### config.mk
export PLATFORM = ihp-sg13g2
export DESIGN_NAME = inst_issuer
export DESIGN_NICKNAME = d
export VERILOG_FILES = /design/src/rtl/cpu_pkg.sv /design/src/rtl/inst_fifo.sv /design/src/rtl/inst_issuer.sv
export SDC_FILE = /design/constraint.sdc
export NUM_CORES = 1
export LEC_CHECK = 0
export BUFFER_PORTS_ARGS = -buffer_cell sg13g2_buf_2
export CAP_MARGIN = 20
export CORE_MARGIN = 20
export CORE_UTILIZATION = 45
export CTS_BUF_LIST = sg13g2_buf_8 sg13g2_buf_16
export DETAILED_ROUTE_END_ITERATION = 10
export GPL_TIMING_DRIVEN = 0
export SLEW_MARGIN = 20
export SYNTH_ARGS = -nofsm -noshare
export SYNTH_HDL_FRONTEND = slang
export SYNTH_SLANG_ARGS = --single-unit
### constraint.sdc
create_clock -name clk -period 3.05 [get_ports clk]
set_input_delay 0.1525 -clock clk [delete_from_list [all_inputs] [get_ports clk]]
set_output_delay 0.1525 -clock clk [all_outputs]
set_load 0.05 [all_outputs]
### src/rtl/cpu_pkg.sv
// Shared CPU definitions: instruction/data widths, opcode constants and the
// issuer FSM state encoding.
package cpu_pkg;

    localparam int INST_W = 16;
    localparam int DATA_W = 16;

    localparam logic [3:0] OP_SUM  = 4'b0000;
    localparam logic [3:0] OP_ANDI = 4'b0001;
    localparam logic [3:0] OP_ORI  = 4'b0010;
    localparam logic [3:0] OP_XORI = 4'b0011;
    localparam logic [3:0] OP_SUMI = 4'b0101;
    localparam logic [3:0] OP_SUBI = 4'b1001;
    localparam logic [3:0] OP_CMPI = 4'b1011;
    localparam logic [3:0] OP_MOVI = 4'b1101;
    localparam logic [3:0] OP_LOAD = 4'b1111;

    typedef enum logic [1:0] {
        IDLE    = 2'd0,
        FETCH   = 2'd1,
        HOLD    = 2'd2,
        CAPTURE = 2'd3
    } issue_state_t;

    function automatic logic [3:0] opcode_of(input logic [INST_W-1:0] inst);
        return inst[15:12];
    endfunction

    function automatic logic is_load(input logic [INST_W-1:0] inst);
        return opcode_of(inst) == OP_LOAD;
    endfunction

endpackage

### src/rtl/inst_fifo.sv
// Circular instruction buffer with occupancy count and a sticky overflow flag.
// A write while full is dropped, even if an entry is popped in the same cycle.
module inst_fifo #(
    parameter int DEPTH = 8,
    parameter int WIDTH = 16
) (
    input  logic                   clk,
    input  logic                   rst,
    input  logic                   push,
    input  logic [WIDTH-1:0]       push_data,
    input  logic                   pop,
    output logic [WIDTH-1:0]       head,
    output logic                   full,
    output logic                   empty,
    output logic                   overflow,
    output logic [$clog2(DEPTH):0] count
);

    localparam int PTR_W = $clog2(DEPTH);
    localparam int CNT_W = PTR_W + 1;

    logic [WIDTH-1:0] mem [DEPTH];
    logic [PTR_W-1:0] rd_ptr;
    logic [PTR_W-1:0] wr_ptr;
    logic             do_push;
    logic             do_pop;

    assign full    = (count == CNT_W'(DEPTH));
    assign empty   = (count == '0);
    assign do_push = push && !full;
    assign do_pop  = pop && !empty;
    assign head    = mem[rd_ptr];

    // Pointers wrap naturally because DEPTH is a power of two.
    always_ff @(posedge clk) begin
        if (rst) begin
            rd_ptr   <= '0;
            wr_ptr   <= '0;
            count    <= '0;
            overflow <= 1'b0;
        end else begin
            if (do_push) begin
                wr_ptr <= wr_ptr + PTR_W'(1);
            end
            if (do_pop) begin
                rd_ptr <= rd_ptr + PTR_W'(1);
            end
            case ({do_push, do_pop})
                2'b10:   count <= count + CNT_W'(1);
                2'b01:   count <= count - CNT_W'(1);
                default: count <= count;
            endcase
            if (push && full) begin
                overflow <= 1'b1;
            end
        end
    end

    always_ff @(posedge clk) begin
        if (do_push) begin
            mem[wr_ptr] <= push_data;
        end
    end

endmodule

### src/rtl/inst_issuer.sv
// Instruction issuer: buffers host instructions and presents each one to the
// CPU for an opcode-dependent number of cycles, then returns the CPU result.
module inst_issuer
    import cpu_pkg::*;
#(
    parameter int DEPTH     = 8,
    parameter int LOAD_HOLD = 3,
    parameter int ALU_HOLD  = 2
) (
    input  logic                     clk,
    input  logic                     rst,
    input  logic                     wr_en,
    input  logic [INST_W-1:0]        wr_inst,
    input  logic                     start,
    output logic [INST_W-1:0]        inst_out,
    output logic                     inst_valid,
    input  logic [DATA_W-1:0]        cpu_result,
    output logic                     res_valid,
    output logic [DATA_W-1:0]        res_data,
    output logic [$clog2(DEPTH)-1:0] res_idx,
    output logic                     busy,
    output logic                     full,
    output logic                     empty,
    output logic                     overflow
);

    localparam int IDX_W    = $clog2(DEPTH);
    localparam int MAX_HOLD = (LOAD_HOLD > ALU_HOLD) ? LOAD_HOLD : ALU_HOLD;
    localparam int HOLD_W   = (MAX_HOLD > 1) ? $clog2(MAX_HOLD) : 1;

    issue_state_t      state;
    logic [HOLD_W-1:0] hold_cnt;
    logic [IDX_W-1:0]  issue_idx;
    logic [INST_W-1:0] head;
    logic [IDX_W:0]    count;
    logic              has_entry;
    logic              pop;

    assign has_entry = (count != '0);
    assign pop       = (state == FETCH);
    assign busy      = (state != IDLE);

    inst_fifo #(
        .DEPTH(DEPTH),
        .WIDTH(INST_W)
    ) u_fifo (
        .clk      (clk),
        .rst      (rst),
        .push     (wr_en),
        .push_data(wr_inst),
        .pop      (pop),
        .head     (head),
        .full     (full),
        .empty    (empty),
        .overflow (overflow),
        .count    (count)
    );

    // The hold counter holds the remaining HOLD cycles minus one, so a value
    // of zero in HOLD means this is the final cycle before capture.
    always_ff @(posedge clk) begin
        if (rst) begin
            state      <= IDLE;
            inst_out   <= '0;
            inst_valid <= 1'b0;
            res_valid  <= 1'b0;
            res_data   <= '0;
            res_idx    <= '0;
            hold_cnt   <= '0;
            issue_idx  <= '0;
        end else begin
            res_valid <= 1'b0;
            case (state)
                IDLE: begin
                    if (start && has_entry) begin
                        issue_idx <= '0;
                        state     <= FETCH;
                    end
                end
                FETCH: begin
                    inst_out   <= head;
                    inst_valid <= 1'b1;
                    hold_cnt   <= is_load(head) ? HOLD_W'(LOAD_HOLD - 1)
                                                : HOLD_W'(ALU_HOLD - 1);
                    state      <= HOLD;
                end
                HOLD: begin
                    if (hold_cnt == '0) begin
                        state <= CAPTURE;
                    end else begin
                        hold_cnt <= hold_cnt - HOLD_W'(1);
                    end
                end
                CAPTURE: begin
                    res_data   <= cpu_result;
                    res_idx    <= issue_idx;
                    res_valid  <= 1'b1;
                    issue_idx  <= issue_idx + IDX_W'(1);
                    inst_valid <= 1'b0;
                    state      <= has_entry ? FETCH : IDLE;
                end
                default: state <= IDLE;
            endcase
        end
    end

endmodule

Word level (Yosys, flattened, before mapping):

Memories as Yosys holds them, arrays and structs flattened. A register that Yosys moved wholly into a read port is not among the register bits.
Cells that the tools add are included.

* register bits after elaboration: 55
* latch bits: 0
* RAM bits: 128
* bits in read-only memories: 0
* input bits: 36
* output and inout bits: 41
* word-level logic and storage cells: 63
* memories: 1

Memory list
* u_fifo.mem: depth 8, bits a word 16, rd ports 1, clocked after Yosys merged registers in 1, write ports 1, RTL line inst_fifo.sv:22 `logic [WIDTH-1:0] mem [DEPTH];`

* add/sub/neg operators: 6
* multiply operators: 0
* divide/modulo/power cells: 0
* magnitude comparators: 0
* equal/unequal tests: 10
* shifts and indexed selects: 0
* mux-type cells: 16
* bitwise operators: 0
* reductions and logical operators: 18

Operator list (count)
* $reduce_bool 2->1: 5
* $add 3x1->3 const B: 3
* $mux 3: 3
* $eq 4x4->1 const B: 2
* $mux 2: 4
* $pmux 2 s4: 1
* $pmux 4 s2: 1
* $eq 2x2->1 const B: 3
* $ne 2x2->1 const B: 3
* $pmux 3 s2: 1
* $reduce_and 2->1: 3
* $add 4x1->4 const B: 1
* $eq 2x1->1 const B: 2
* $logic_and 1x1->1: 4
* $logic_not 2->1: 2
* $logic_not 4->1: 1
* $mux 1: 4
* $pmux 2 s2: 1
* $reduce_bool 4->1: 1
* $sub 4x1->4 const B: 1
* $logic_not 1->1: 2
* $pmux 1 s2: 1
* $sub 2x1->2 const B: 1

Longest topological paths before layout:

Gate-level depths: netlist of the first run.

* word-level depth: 5
* depth in mapped cells: 8
* mapped depth without buffers: 6

Hierarchy:

A second synthesis of the first run with hierarchy kept.

* cells, all modules: 645
* area total of the unflattened synthesis: 15625.6 um^2

Modules (own cells, without submodules)
* inst_fifo: instances 1, cells each 441, area an instance 12033.1 um^2, seq. area each 6956.4 um^2
* inst_issuer: instances 1, cells each 204, area an instance 3592.5 um^2, seq. area each 2155.5 um^2

Least setup slack after synthesis of the first run:

No wires, ideal clock.

* path kind: flip-flop to flip-flop
* start point: register u_fifo.count[1]
* end point: register u_fifo.count[1]
* library setup time: 0.122 ns
* arrival time: 1.136 ns
* required time: 2.928 ns
* path slack: 1.792 ns
* stages on the path, launching flop included: 8
* path buffers: 1
* clock period less this slack: 1.258 ns
* cell sequence: dfrbpq_1 > buf_16 > or4_1 > inv_1 > nor2_2 > nor2b_1 > a21oi_1 > mux2_1

* cells in the longest elaborated chain, start to end: 5
* elaborated cells on any way between the ends: 12
* classes of those cells: 2 x add/sub; 3 x eq/ne; 1 x mux; 6 x reduce/logical

Ends and longest elaborated chain
* start, declared: RTL line inst_fifo.sv:16 `output logic [$clog2(DEPTH):0] count`
* start signal, assigned: RTL line inst_fifo.sv:49 `2'b10: count <= count + CNT_W'(1);`
* start signal, assigned: RTL line inst_fifo.sv:50 `2'b01: count <= count - CNT_W'(1);`
* start signal, assigned: RTL line inst_fifo.sv:51 `default: count <= count;`
* $logic_not 4->1 (*): RTL line inst_fifo.sv:29 `assign empty = (count == '0);`
* via empty: RTL line inst_issuer.sv:23 `output logic empty,`
* $logic_not 1->1 (*): RTL line inst_fifo.sv:31 `assign do_pop = pop && !empty;`
* $logic_and 1x1->1 (*): RTL line inst_fifo.sv:31
* $eq 2x1->1 / $eq 2x2->1 (equally long branches): RTL line inst_fifo.sv:48 `case ({do_push, do_pop})`
* $pmux 4 s2 / $reduce_bool 2->1 (equally long branches)

The timed path passes the listed nets; every way through them passes the cells marked *.
A chain may end at the register's enable or synchronous reset.

==> results by group, run 1 <==
Place
  – Input/output buffers: 59
  – Hpwl dp: 22100 um
  – Placer Congestion: 0.533
  – Setup WS pre-CTS: 0.885 ns
  – Placed Instances: 905
  – DP Area: 17700 um2

STA
  – # setup viols final: 0
  – Slew @ Worst Pin: between 0.4 and 0.5 ns
  – Setup TNS: 0 ns
  – Fin crit share: 0.693
  – Final setup margin: 0.937 ns
  – Fin. Hold Viols: 0
  – Max transition margin: 0.811
  – Achievable Freq: roughly 0.47 GHz
  – Number of max-slew violations in the final report: 0
  – Post-route minimum period: 2.11 ns
  – Max-fanout violation count: 1
  – RSZ-0062 raised after global routing: no
  – Hold slack: 0.0481 ns
  – Clock Skews: 0.00459 ns

Cells and area
  – Final core utilization: 0.579
  – Nets@finish: 1010
  – Post-route cell area: 19500 um2
  – Filler cell count in the final layout: 1667
  – Post-Layout Cell Count: 978
  – Share of cells above drive strength 1: 0.146
  – Area Growth Syn to Fin: 25.2%
  – Antenna diode count: 0

Pwr
  – Switching Fraction: 0.175
  – Share of power burned in registers: 0.562
  – Clock network fraction of total power: 0.337
  – Int Pwr: 5.67 mW
  – Pwr/cell area: 352 nW/um2
  – Maximum vdd drop: 0.00400 V
  – Gate power share: 0.101
  – Power Total: 6.87 mW
  – LEAKAGE: 1030 nW
  – P_sw: 1.20 mW

CTS
  – CTS H-tree depth: 5
  – Clk root buf: buf_8
  – Clock tree from TritonCTS: done
  – Clk sinks: 186
  – CTS clk-pin slew, worst paths: ~0.030 ns
  – Skew-Pair Late Insertion Delay: ~0.37 ns
  – Num CTS Buffers: 49
  – CTS Buffer Depth: 3

Detailed routing
  – DRT iter0 DRCs: 146
  – Routed WL: just under 30000 um
  – Post-DRT Antenna Nets: 0
  – DRC: 0
  – Metal3 wire length: roughly 13000 um
  – DRT Metal2 WL: 16000 um
  – Metal4 wire len: between 500 and 600 um
  – DR pass1 iterations: 4
  – Via count: 5492
  – DR WL/cell: 30.3 um
  – DR vias/cell: 5.62

Floorplanning
  – Num ports: 77
  – Die Footprint: 51200 um2
  – Die X: 226 um
  – Number of placement rows: 48
  – Chip height: 226 um
  – Tap Cells: 0
  – Initial Util: 0.463
  – Core box area: 33700 um2

Logic synthesis
  – Post-synth top cells: dfrbpq_1 (186), mux2_1 (149), nand2_1 (49), nor2_1 (46), buf_1 (32)
  – Post-synthesis sequential element count: 186
  – Synth warn: 1
  – Register area share after synthesis: 0.584
  – Synth Instances: 631
  – Mapped cell area: 15600 um2
  – Synth Flop Type: dfrbpq_1
  – Synth area leader: dfrbpq_1
  – Yosys cell types: 36
  – Syn Area/Cell: 24.7 um2
  – Ranking of synthesized cells by area: dfrbpq_1 (58%), mux2_1 (17%), mux4_1 (7.6%), nand2_1 (2.3%), nor2_1 (2.1%)
  – Top-area cell type share of the netlist area: 0.584
  – Cell with the most instances after synthesis: dfrbpq_1

Worst hold path
  – Worst hold start: rst
  – Hold path depth: 2
  – HP Class: in -> reg

Setup path
  – Worst path required time: ~3.3 ns
  – CP endpoint kind: flip-flop
  – Worst Reg2Reg Path Length in Cells: 9
  – Critical Path AT: 2.36 ns
  – Crit Path Class: reg -> reg
  – Startpoint types: flip-flop
  – Critical-path maximum fanout: 8

Global route
  – Largest net degree at the start of global routing: 17
  – Initial antenna violation count: 0
  – Total gr overflow: 0
  – Vias in the first global route: 5980
  – GRT Util Overall: 0.0776
  – First-pass GRT wire length: 44400 um

Status
  – Outcome: finished, violations left
  – Failing checks: max-fanout violations

Run
  – Maxcap violations: 0
## final cells by class
class | instances | area, um2 | area share
buffer | 59 | 811 | 0.0415
clock buffer | 49 | 1500 | 0.0770
clock inverter | 6 | 32.7 | 0.00167
inverter | 9 | 50.8 | 0.00260
multi-input combinational | 376 | 5620 | 0.288
sequential | 186 | 9110 | 0.467
tie | 186 | 1350 | 0.0691
timing repair buffer | 107 | 1050 | 0.0536
## flip-flops by register name, indices dropped and copies added, names as in the netlist, named ones only
signal,count
inst_out,16
u_fifo.count,4
u_fifo.overflow,1
hold_cnt,2
issue_idx,3
u_fifo.rd_ptr,3
res_valid,1
inst_valid,1
state,2
u_fifo.wr_ptr,3
u_fifo.mem,128
res_idx,3
res_data,16
## per-layer routing
layer | GRT usage | vias to the layer above | share of wire
Metal1 | - | 2908 | -
Metal2 | 0.194 | 2508 | 0.54
Metal3 | 0.123 | 76 | 0.44
Metal4 | 0.00103 | 0 | 0.018
Metal5 | 0 | - | 0
## what timing repair did
item	CTS	global route
resized for setup	0	0
endpoints found under the hold margin	21	0
hold buffers	18	0
setup buffers	0	0
## final timing paths
check                          to  slack (ns)
setup / recovery      inst_out[3]        0.94
hold / removal       inst_out[14]        0.05
setup reg to reg      inst_out[3]        0.94
hold reg to reg   u_fifo.overflow        0.28
## kinds of logic (layout without fill, tap and decap cells)
kind of cell	after synthesis	in the layout	share of synthesized area
AOI/OAI and AO/OA	41	41	0.0256
DFF	186	186	0.584
and+or+nand+nor	148	148	0.0790
xor gates and xnor gates	7	7	0.00651
other	1	186	0.000465
muxes	180	180	0.249
buffers and inverters	68	230	0.0553
## power by group through the flow
stage	combinational [mW]	sequential (mW)	clock (mW)
2_1_floorplan	0.461	3.91	0
3_3_place_gp	0.650	3.87	0
3_5_place_dp	0.677	3.89	0
4_1_cts	0.697	3.86	2.34
5_1_grt	0.756	3.89	2.45
6_report	0.691	3.86	2.32
## critical path, stage by stage, from the launching register on
cell,delay (ns)
dfrbpq_1,0.18
buf_8,0.09
buf_8,0.09
buf_1,0.37
buf_4,0.25
buf_1,0.39
mux4_1,0.35
mux2_1,0.12
nor2_1,0.07
nor3_1,0.05
## placed cells by master (no fill, tap or decap), types with 3 or more instances in the layout
master and count:
a21oi_1 31, and2_1 4, buf_1 62, buf_16 20
buf_2 64, buf_4 8, buf_8 43, dfrbpq_1 186
dlygate4sd3_1 18, inv_1 14, mux2_1 149, mux4_1 31
nand2_1 49, nand2b_1 4, nand3_1 9, nor2_1 46
nor3_1 18, nor3_2 4, o21ai_1 3, tiehi 186
xnor2_1 5
No activity file was read; power rests on OpenSTA's default activity.
==> run 2: changes to the inputs <==
Settings changed: ABC_AREA from default to 1.
Clock period 3.05 ns to 2 ns, I/O delays scaled along.
==> run 2 against run 1 <==
  * Hold slack better by 0.22 ns
  * Critical path type unchanged
  * Clock power is 53% higher
  * Clock skew is 0.0015 ns higher
  * Sequential cell count stayed put
  * Non-clock buffer count is 61 higher
  * Fmax is 14% higher
  * Largest power group unchanged
  * Via count is 40% higher
  * The flow still finishes with violations (max-fanout violations)
  * Area after synthesis is 3.6% higher
  * Synthesized cell count is 57% higher
  * Sequential power is 63% higher
  * Combinational power grew to 2.7 times the previous value
==> results by group, run 2 <==
CTS
  – Post-CTS Setup Inserts: 0 (unchanged)
  – Clock tree from TritonCTS: done
  – Skew-Pair Late Insertion Delay: 0.37 ns (about the same)
  – Num CTS Buffers: 49 (unchanged)
  – CTS clk-pin slew, worst paths: 0.03 ns (about the same)
  – CTS Buffer Depth: 3 (unchanged)
  – CTS H-tree depth: 5 (unchanged)
  – Clk sinks: 186 (unchanged)
  – Clk root buf: buf_8

Cells and area
  – Share of cells above drive strength 1: 0.169 (+0.0231)
  – Antenna diode count: 0 (unchanged)
  – Nets@finish: 1426 (+41%)
  – Regs by FF count: u_fifo.mem: 128 flops, inst_out: 16 flops, res_data: 16 flops
  – Max reg flops: 128 (unchanged)
  – Multi-input logic area: 5390 um2 (-4.0%)
  – Commonest non-fill, non-tap cells in the layout: dfrbpq_1 (186), tiehi (186), o21ai_1 (182), nand2_1 (144), inv_1 (130)
  – Filler cell count in the final layout: 1888 (+13%)
  – Largest Register: u_fifo.mem
  – Post-route cell area: 20700 um2 (+5.8%)
  – Area Growth Syn to Fin: 27.9%
  – Register area: 9110 um2 (unchanged)

STA
  – Fin. Hold Viols: 0 (unchanged)
  – Post-route minimum period: 1.85 ns (-0.265 ns)
  – # setup viols final: 0 (unchanged)
  – Number of max-slew violations in the final report: 0 (unchanged)
  – Max-fanout violation count: 1 (unchanged)
  – Slew @ Worst Pin: 0.469 ns (-0.00490 ns)
  – Fin crit share: 0.924 (+0.231)
  – Clock Skews: 0.00607 ns (+0.00148 ns)
  – Achievable Freq: 0.541 GHz (+14%)
  – Setup TNS: 0 ns (unchanged)
  – RSZ-0062 raised after global routing: no
  – Max transition margin: 0.813 (+0.00195)

Logic synthesis
  – Post-synthesis compound-gate area fraction: 0.176 (+0.150)
  – Yosys cell types: 27 (-25%)
  – Synth warn: 1 (unchanged)
  – Simple-gate area share of the yosys netlist: 0.154 (+0.0748)
  – Register area share after synthesis: 0.564 (-0.0201)
  – Mux contribution to synthesized area: 0.00225 (-0.247)
  – Xor/xnor share of the synthesized area: 0.00180 (-0.00472)
  – Synth Flop Type: dfrbpq_1
  – Top-area cell type share of the netlist area: 0.564 (-0.0201)
  – Ranking of synthesized cells by area: dfrbpq_1 (56%), o21ai_1 (10%), nand2_1 (6.5%), a21oi_1 (6.1%), inv_1 (4.2%)
  – Cell with the most instances after synthesis: dfrbpq_1
  – Post-synth top cells: dfrbpq_1 (186), o21ai_1 (182), nand2_1 (144), inv_1 (124), a21oi_1 (108)
  – Synth Instances: 992 (+57%)
  – Syn Area/Cell: 16.3 um2 (-34%)
  – Synth area leader: dfrbpq_1
  – Mapped cell area: 16200 um2 (+3.6%)
  – Largest family of logic cells by synthesized area: compound AO/OA/AOI/OAI gates
  – Post-synthesis sequential element count: 186 (unchanged)

Setup path
  – End point of the critical path: inst_out[3]
  – Worst Reg2Reg Path Length in Cells: 11 (+2)
  – Crit Path Class: reg -> reg
  – R2R Setup Slk: 0.15 ns (-0.79 ns)
  – Worst path required time: 2.24 ns (-1.05 ns)
  – Critical-path maximum fanout: 8 (unchanged)
  – Reg-to-Reg End: inst_out[3]
  – Critical Path AT: 2.09 ns (-0.27 ns)
  – Startpoint types: flip-flop
  – CP endpoint kind: flip-flop

Floorplanning
  – Chip height: 229 um (+1.5%)
  – Num ports: 77 (unchanged)
  – Die Footprint: 52700 um2 (+2.9%)
  – Number of placement rows: 49 (+2.1%)
  – Initial Util: 0.461 (-0.00165)
  – Die X: 229 um (+1.5%)
  – Core box area: 35000 um2 (+3.9%)
  – Tap Cells: 0 (unchanged)

Detailed routing
  – DR WL/cell: 26.3 um (-13%)
  – Routed WL: 36700 um (+24%)
  – DRT iter0 DRCs: 427 (+190%)
  – DR pass1 iterations: 5 (+1)
  – Via count: 7682 (+40%)
  – DR vias/cell: 5.51 (-1.9%)
  – DRC: 0 (unchanged)
  – Post-DRT Antenna Nets: 0 (unchanged)

Pwr
  – Pwr/cell area: 569 nW/um2 (+62%)
  – LEAKAGE: 1030 nW (-0.19%)
  – Power Total: 11.8 mW (+71%)
  – Maximum vdd drop: 0.0384 V (+860%)

Global route
  – GRT Util Overall: 0.0944 (+0.0168)
  – Initial antenna violation count: 0 (unchanged)
  – Total gr overflow: 0 (unchanged)
  – First-pass GRT wire length: 55600 um (+25%)
  – Largest net degree at the start of global routing: 17 (unchanged)
  – Vias in the first global route: 7739 (+29%)

Place
  – Hpwl dp: 28000 um (+27%)
  – DP Area: 18500 um2 (+4.8%)
  – Placer Congestion: 0.479 (-10%)
  – Input/output buffers: 72 (+22%)

Run
  – Maxcap violations: 0 (unchanged)

Status
  – Failing checks: max-fanout violations
  – Outcome: finished, violations left

Worst hold path
  – HP Class: in -> reg
-- run 2: changes by cell type after synthesis, moves of 11 or more --
cell	before	now
mux2_1	149	2
nor3_1	18	7
nor2_2	1	17
nand3_1	9	47
buf_1	32	20
a21oi_1	31	108
o21ai_1	3	182
nand2_1	49	144
buf_2	5	17
nand2_2	0	21
a21oi_2	1	13
mux4_1	31	0
inv_1	8	124
-- run 2: cell families (layout without fill, tap and decap cells) --
kind of cell,Yosys count,count (layout)
buf+inv,198,415
mux,2,2
simple gates,298,298
xor+xnor,2,2
other cells,1,186
compound gates,305,305
flops,186,186
-- run 2: power breakdown --
group / switching [mW] / internal (mW) / total, mW
sequential: 0.227 / 6.07 / 6.29
combinational: 1.24 / 0.667 / 1.90
clock: 1.17 / 2.38 / 3.56
total: 2.64 / 9.12 / 11.8
-- run 2: stage by stage --
stage,hold WS (ns),std cells,utilization,worst slack (ns)
CTS,0.244,1394,0.590,0.0832
detailed placement,0.270,1304,0.530,0.131
global placement,0.265,1249,0.518,0.512
global route,0.241,1394,0.590,0.0481
floorplan,0.193,1177,-,0.797
finish,0.271,1394,0.590,0.152
-- run 2: layout make-up --
cell class,instances,share of cell area
Buffer,65,0.0425
Clock buffer,49,0.0728
Clock inverter,6,0.00158
Inverter,133,0.0371
Multi-Input combinational cell,607,0.261
Sequential cell,186,0.441
Tie cell,186,0.0653
Timing Repair Buffer,162,0.0788
-- run 2: worst min path at each step --
stage,slack (ns),start,endpoint,cells past startpoint
5_1_grt,0.24,cpu_result[1],res_data[1],4
6_report,0.27,cpu_result[11],res_data[11],4
3_5_place_dp,0.27,cpu_result[3],res_data[3],3
2_1_floorplan,0.19,wr_inst[10],u_fifo.mem[3][10],2
3_3_place_gp,0.27,cpu_result[0],res_data[0],3
4_1_cts,0.24,cpu_result[2],res_data[2],4
-- run 2: layer usage --
metal | track usage | wire length [um] | share of wire
Metal2 | 0.234 | 18800 | 0.51
Metal3 | 0.151 | 16100 | 0.44
Metal4 | 0.00134 | 1730 | 0.047
Metal5 | 0 | 22 | 0.00060
-- run 2: timing repair --
| item | in CTS | in global routing |
|---|---|---|
| hold buffers | 35 | 0 |
| endpoints found under the setup margin | 0 | 4 |
| resized for setup | 0 | 2 |
| hold endpoints to repair | 104 | 0 |
-- run 2: worst max-delay path, cell delays in order, from the launching register on --
cell	delay, ns
dfrbpq_1	0.19
buf_8	0.08
buf_2	0.08
buf_1	0.21
buf_2	0.16
buf_1	0.20
buf_2	0.17
buf_1	0.24
o21ai_1	0.12
nand3_1	0.06
nand2_1	0.11
a21oi_1	0.10
==> run 3: changes to the inputs <==
Settings changed: CTS_BUF_LIST sg13g2_buf_8 sg13g2_buf_16 to default, SYNTH_HIERARCHICAL from default to 1.
==> run 3 against run 2 <==
  * The flow still finishes with violations (max-fanout violations)
  * Die area down 1.7%
  * Sequential cell count is the same
  * Clock power is essentially flat
  * Sequential power is 6.2% higher
  * Critical path type unchanged
==> results by group, run 3 <==
Global route
  – GRT Util Overall: 0.0814 (-0.0129)
  – Vias in the first global route: 7224 (-6.7%)
  – Initial antenna violation count: 0 (unchanged)
  – First-pass GRT wire length: 48500 um (-13%)
  – Largest net degree at the start of global routing: 17 (unchanged)
  – Total gr overflow: 0 (unchanged)

Cells and area
  – Regs by FF count: u_fifo/mem: 128 flops, inst_out: 16 flops, res_data: 16 flops
  – Nets@finish: 1399 (-1.9%)
  – Multi-input logic area: 5460 um2 (+1.2%)
  – Max reg flops: 128 (unchanged)
  – Most common cell after layout, fill and taps aside: o21ai_1
  – Final core utilization: 0.599 (+0.00954)
  – Antenna diode count: 0 (unchanged)
  – Largest Register: u_fifo/mem
  – Area Growth Syn to Fin: 28.6%
  – Filler cell count in the final layout: 1788 (-5.3%)
  – Commonest non-fill, non-tap cells in the layout: o21ai_1 (266), dfrbpq_1 (186), tiehi (186), nand2_1 (177), inv_1 (107)
  – Share of cells above drive strength 1: 0.149 (-0.0208)
  – Register area: 9110 um2 (unchanged)
  – Post-Layout Cell Count: 1367 (-1.9%)

Logic synthesis
  – Register area share after synthesis: 0.576 (+0.0116)
  – Synth Flop Type: dfrbpq_1
  – Cell with the most instances after synthesis: o21ai_1
  – Top-area cell type share of the netlist area: 0.576 (+0.0116)
  – Synth area leader: dfrbpq_1
  – Post-synthesis sequential element count: 186 (unchanged)
  – Post-synth top cells: o21ai_1 (266), dfrbpq_1 (186), nand2_1 (177), inv_1 (101), nor2_1 (49)
  – Ranking of synthesized cells by area: dfrbpq_1 (58%), o21ai_1 (15%), nand2_1 (8.1%), inv_1 (3.5%), nor2_1 (2.2%)
  – Syn Area/Cell: 16.4 um2 (+0.93%)
  – Yosys cell types: 26 (-3.7%)
  – Synth Instances: 963 (-2.9%)
  – Mapped cell area: 15800 um2 (-2.0%)
  – Synth warn: 4 (+3)

Floorplanning
  – Num ports: 77 (unchanged)
  – Die X: 228 um (-0.84%)
  – Tap Cells: 0 (unchanged)
  – Core box area: 34000 um2 (-3.0%)
  – Chip height: 228 um (-0.84%)
  – Initial Util: 0.466 (+0.00482)
  – Die Footprint: 51800 um2 (-1.7%)
  – Number of placement rows: 48 (-2.0%)

Detailed routing
  – DRC: 0 (unchanged)
  – DR pass1 iterations: 4 (-1)
  – DR vias/cell: 5.17 (-6.1%)
  – Routed WL: 31200 um (-15%)
  – DR WL/cell: 22.8 um (-13%)
  – DRT iter0 DRCs: 292 (-32%)
  – Post-DRT Antenna Nets: 0 (unchanged)
  – Via count: 7070 (-8.0%)

CTS
  – Skew-Pair Late Insertion Delay: 0.38 ns (about the same)
  – Post-CTS Setup Inserts: 0 (unchanged)
  – Num CTS Buffers: 49 (unchanged)
  – Clk root buf: buf_8
  – CTS clk-pin slew, worst paths: 0.03 ns (about the same)
  – Clk sinks: 186 (unchanged)
  – CTS H-tree depth: 5 (unchanged)
  – CTS Buffer Depth: 3 (unchanged)
  – Clock tree from TritonCTS: done

STA
  – Hold slack: 0.274 ns (+0.00275 ns)
  – Fin crit share: 0.882 (-0.0414)
  – Clock Skews: 0.0155 ns (+0.00945 ns)
  – # setup viols final: 0 (unchanged)
  – Number of max-slew violations in the final report: 0 (unchanged)
  – Achievable Freq: 0.567 GHz (+4.7%)
  – Post-route minimum period: 1.76 ns (-0.0829 ns)
  – Max transition margin: 0.865 (+0.0521)
  – Max-fanout violation count: 1 (unchanged)
  – Setup TNS: 0 ns (unchanged)
  – RSZ-0062 raised after global routing: no
  – Fin. Hold Viols: 0 (unchanged)
  – Slew @ Worst Pin: 0.339 ns (-0.131 ns)

Worst hold path
  – Hold path depth: 4 (unchanged)
  – HP Class: in -> reg

Place
  – Placer Congestion: 0.505 (+5.4%)
  – Placed Instances: 1277 (-2.1%)
  – Hpwl dp: 25200 um (-10%)
  – Input/output buffers: 76 (+5.6%)

Pwr
  – Power Total: 12.5 mW (+6.7%)
  – Pwr/cell area: 616 nW/um2 (+8.2%)
  – LEAKAGE: 979 nW (-4.7%)
  – Maximum vdd drop: 0.00883 V (-77%)

Setup path
  – Worst path slowest cell: buf_1
  – Cell Chain, Critical Path: buf_2 > buf_1 > buf_1 > buf_1 > o21ai_1 > a21o_1 > o21ai_1 > mux2_1 > nand2_1 > nor2_1 > nand3_1 > inv_1 > nand2_1 > a21oi_1
  – Startpoint types: flip-flop
  – Critical path's largest stage delay: 0.21 ns (-0.03 ns)
  – Most used cell, CP: buf_1
  – Critical-path maximum fanout: 8 (unchanged)
  – Worst Reg2Reg Path Length in Cells: 14 (+3)
  – CP endpoint kind: flip-flop
  – Worst path required time: 2.24 ns (about the same)
  – Crit Path Class: reg -> reg
  – Critical Path AT: 2.01 ns (-0.08 ns)

Status
  – Outcome: finished, violations left
  – Failing checks: max-fanout violations

Run
  – Maxcap violations: 0 (unchanged)
-- run 3: final timing paths --
path	from	endpoint	slack, ns
max reg2reg	flip-flop	hold_cnt[1]	0.24
max	flip-flop	hold_cnt[1]	0.24
min reg2reg	u_fifo/overflow	u_fifo/overflow	0.28
min	cpu_result[0]	res_data[0]	0.27
-- run 3: cell families after synthesis --
kind of cell	synth area share
compound gates	0.195
xor+xnor	0.000917
buf+inv	0.0786
flops	0.576
mux	0.0183
other cells	0.000917
simple gates	0.131
-- run 3: layout make-up --
cell class / count / share of cell area
plain buffers: 59 / 0.0316
clock inverters: 6 / 0.00160
clock buffers: 49 / 0.0739
inverters: 107 / 0.0295
tie cells: 186 / 0.0663
repair buffers: 165 / 0.0815
flip-flops and latches: 186 / 0.448
multi-input cells: 609 / 0.268
-- run 3: power breakdown --
part | switching, mW | internal, mW
sequential | 0.330 | 6.35
combinational | 1.46 | 0.865
clock | 1.15 | 2.38
-- run 3: worst max-delay path, delay by kind of cell (launching register included) --
| family | cells | cell delay (ns) |
|---|---|---|
| flops | 1 | 0.18 |
| compound gates | 4 | 0.34 |
| buf+inv | 5 | 0.71 |
| mux | 1 | 0.15 |
| simple gates | 4 | 0.27 |
-- run 3: repair_timing --
action                                  CTS  global route
hold buffers                             35             0
resized for setup                         0             3
endpoints found under the hold margin    41             0
endpoints found under the setup margin    0             2
-- run 3: layer usage --
metal	vias to the layer above	routed length (um)	share of wire	global-route usage
Metal2	3058	17300	0.56	0.209
Metal5	-	13	0.00042	0
Metal4	2	495	0.016	0.000426
Metal3	86	13300	0.43	0.125
Metal1	3924	-	-	-
-- run 3: metrics by stage --
step / worst slack (ns) / cell area (um2)
2_1_floorplan: 0.763 / 17200
3_3_place_gp: 0.403 / 17900
3_5_place_dp: 0.0936 / 18200
4_1_cts: 0.0791 / 20400
5_1_grt: 0.00945 / 20400
6_report: 0.235 / 20400
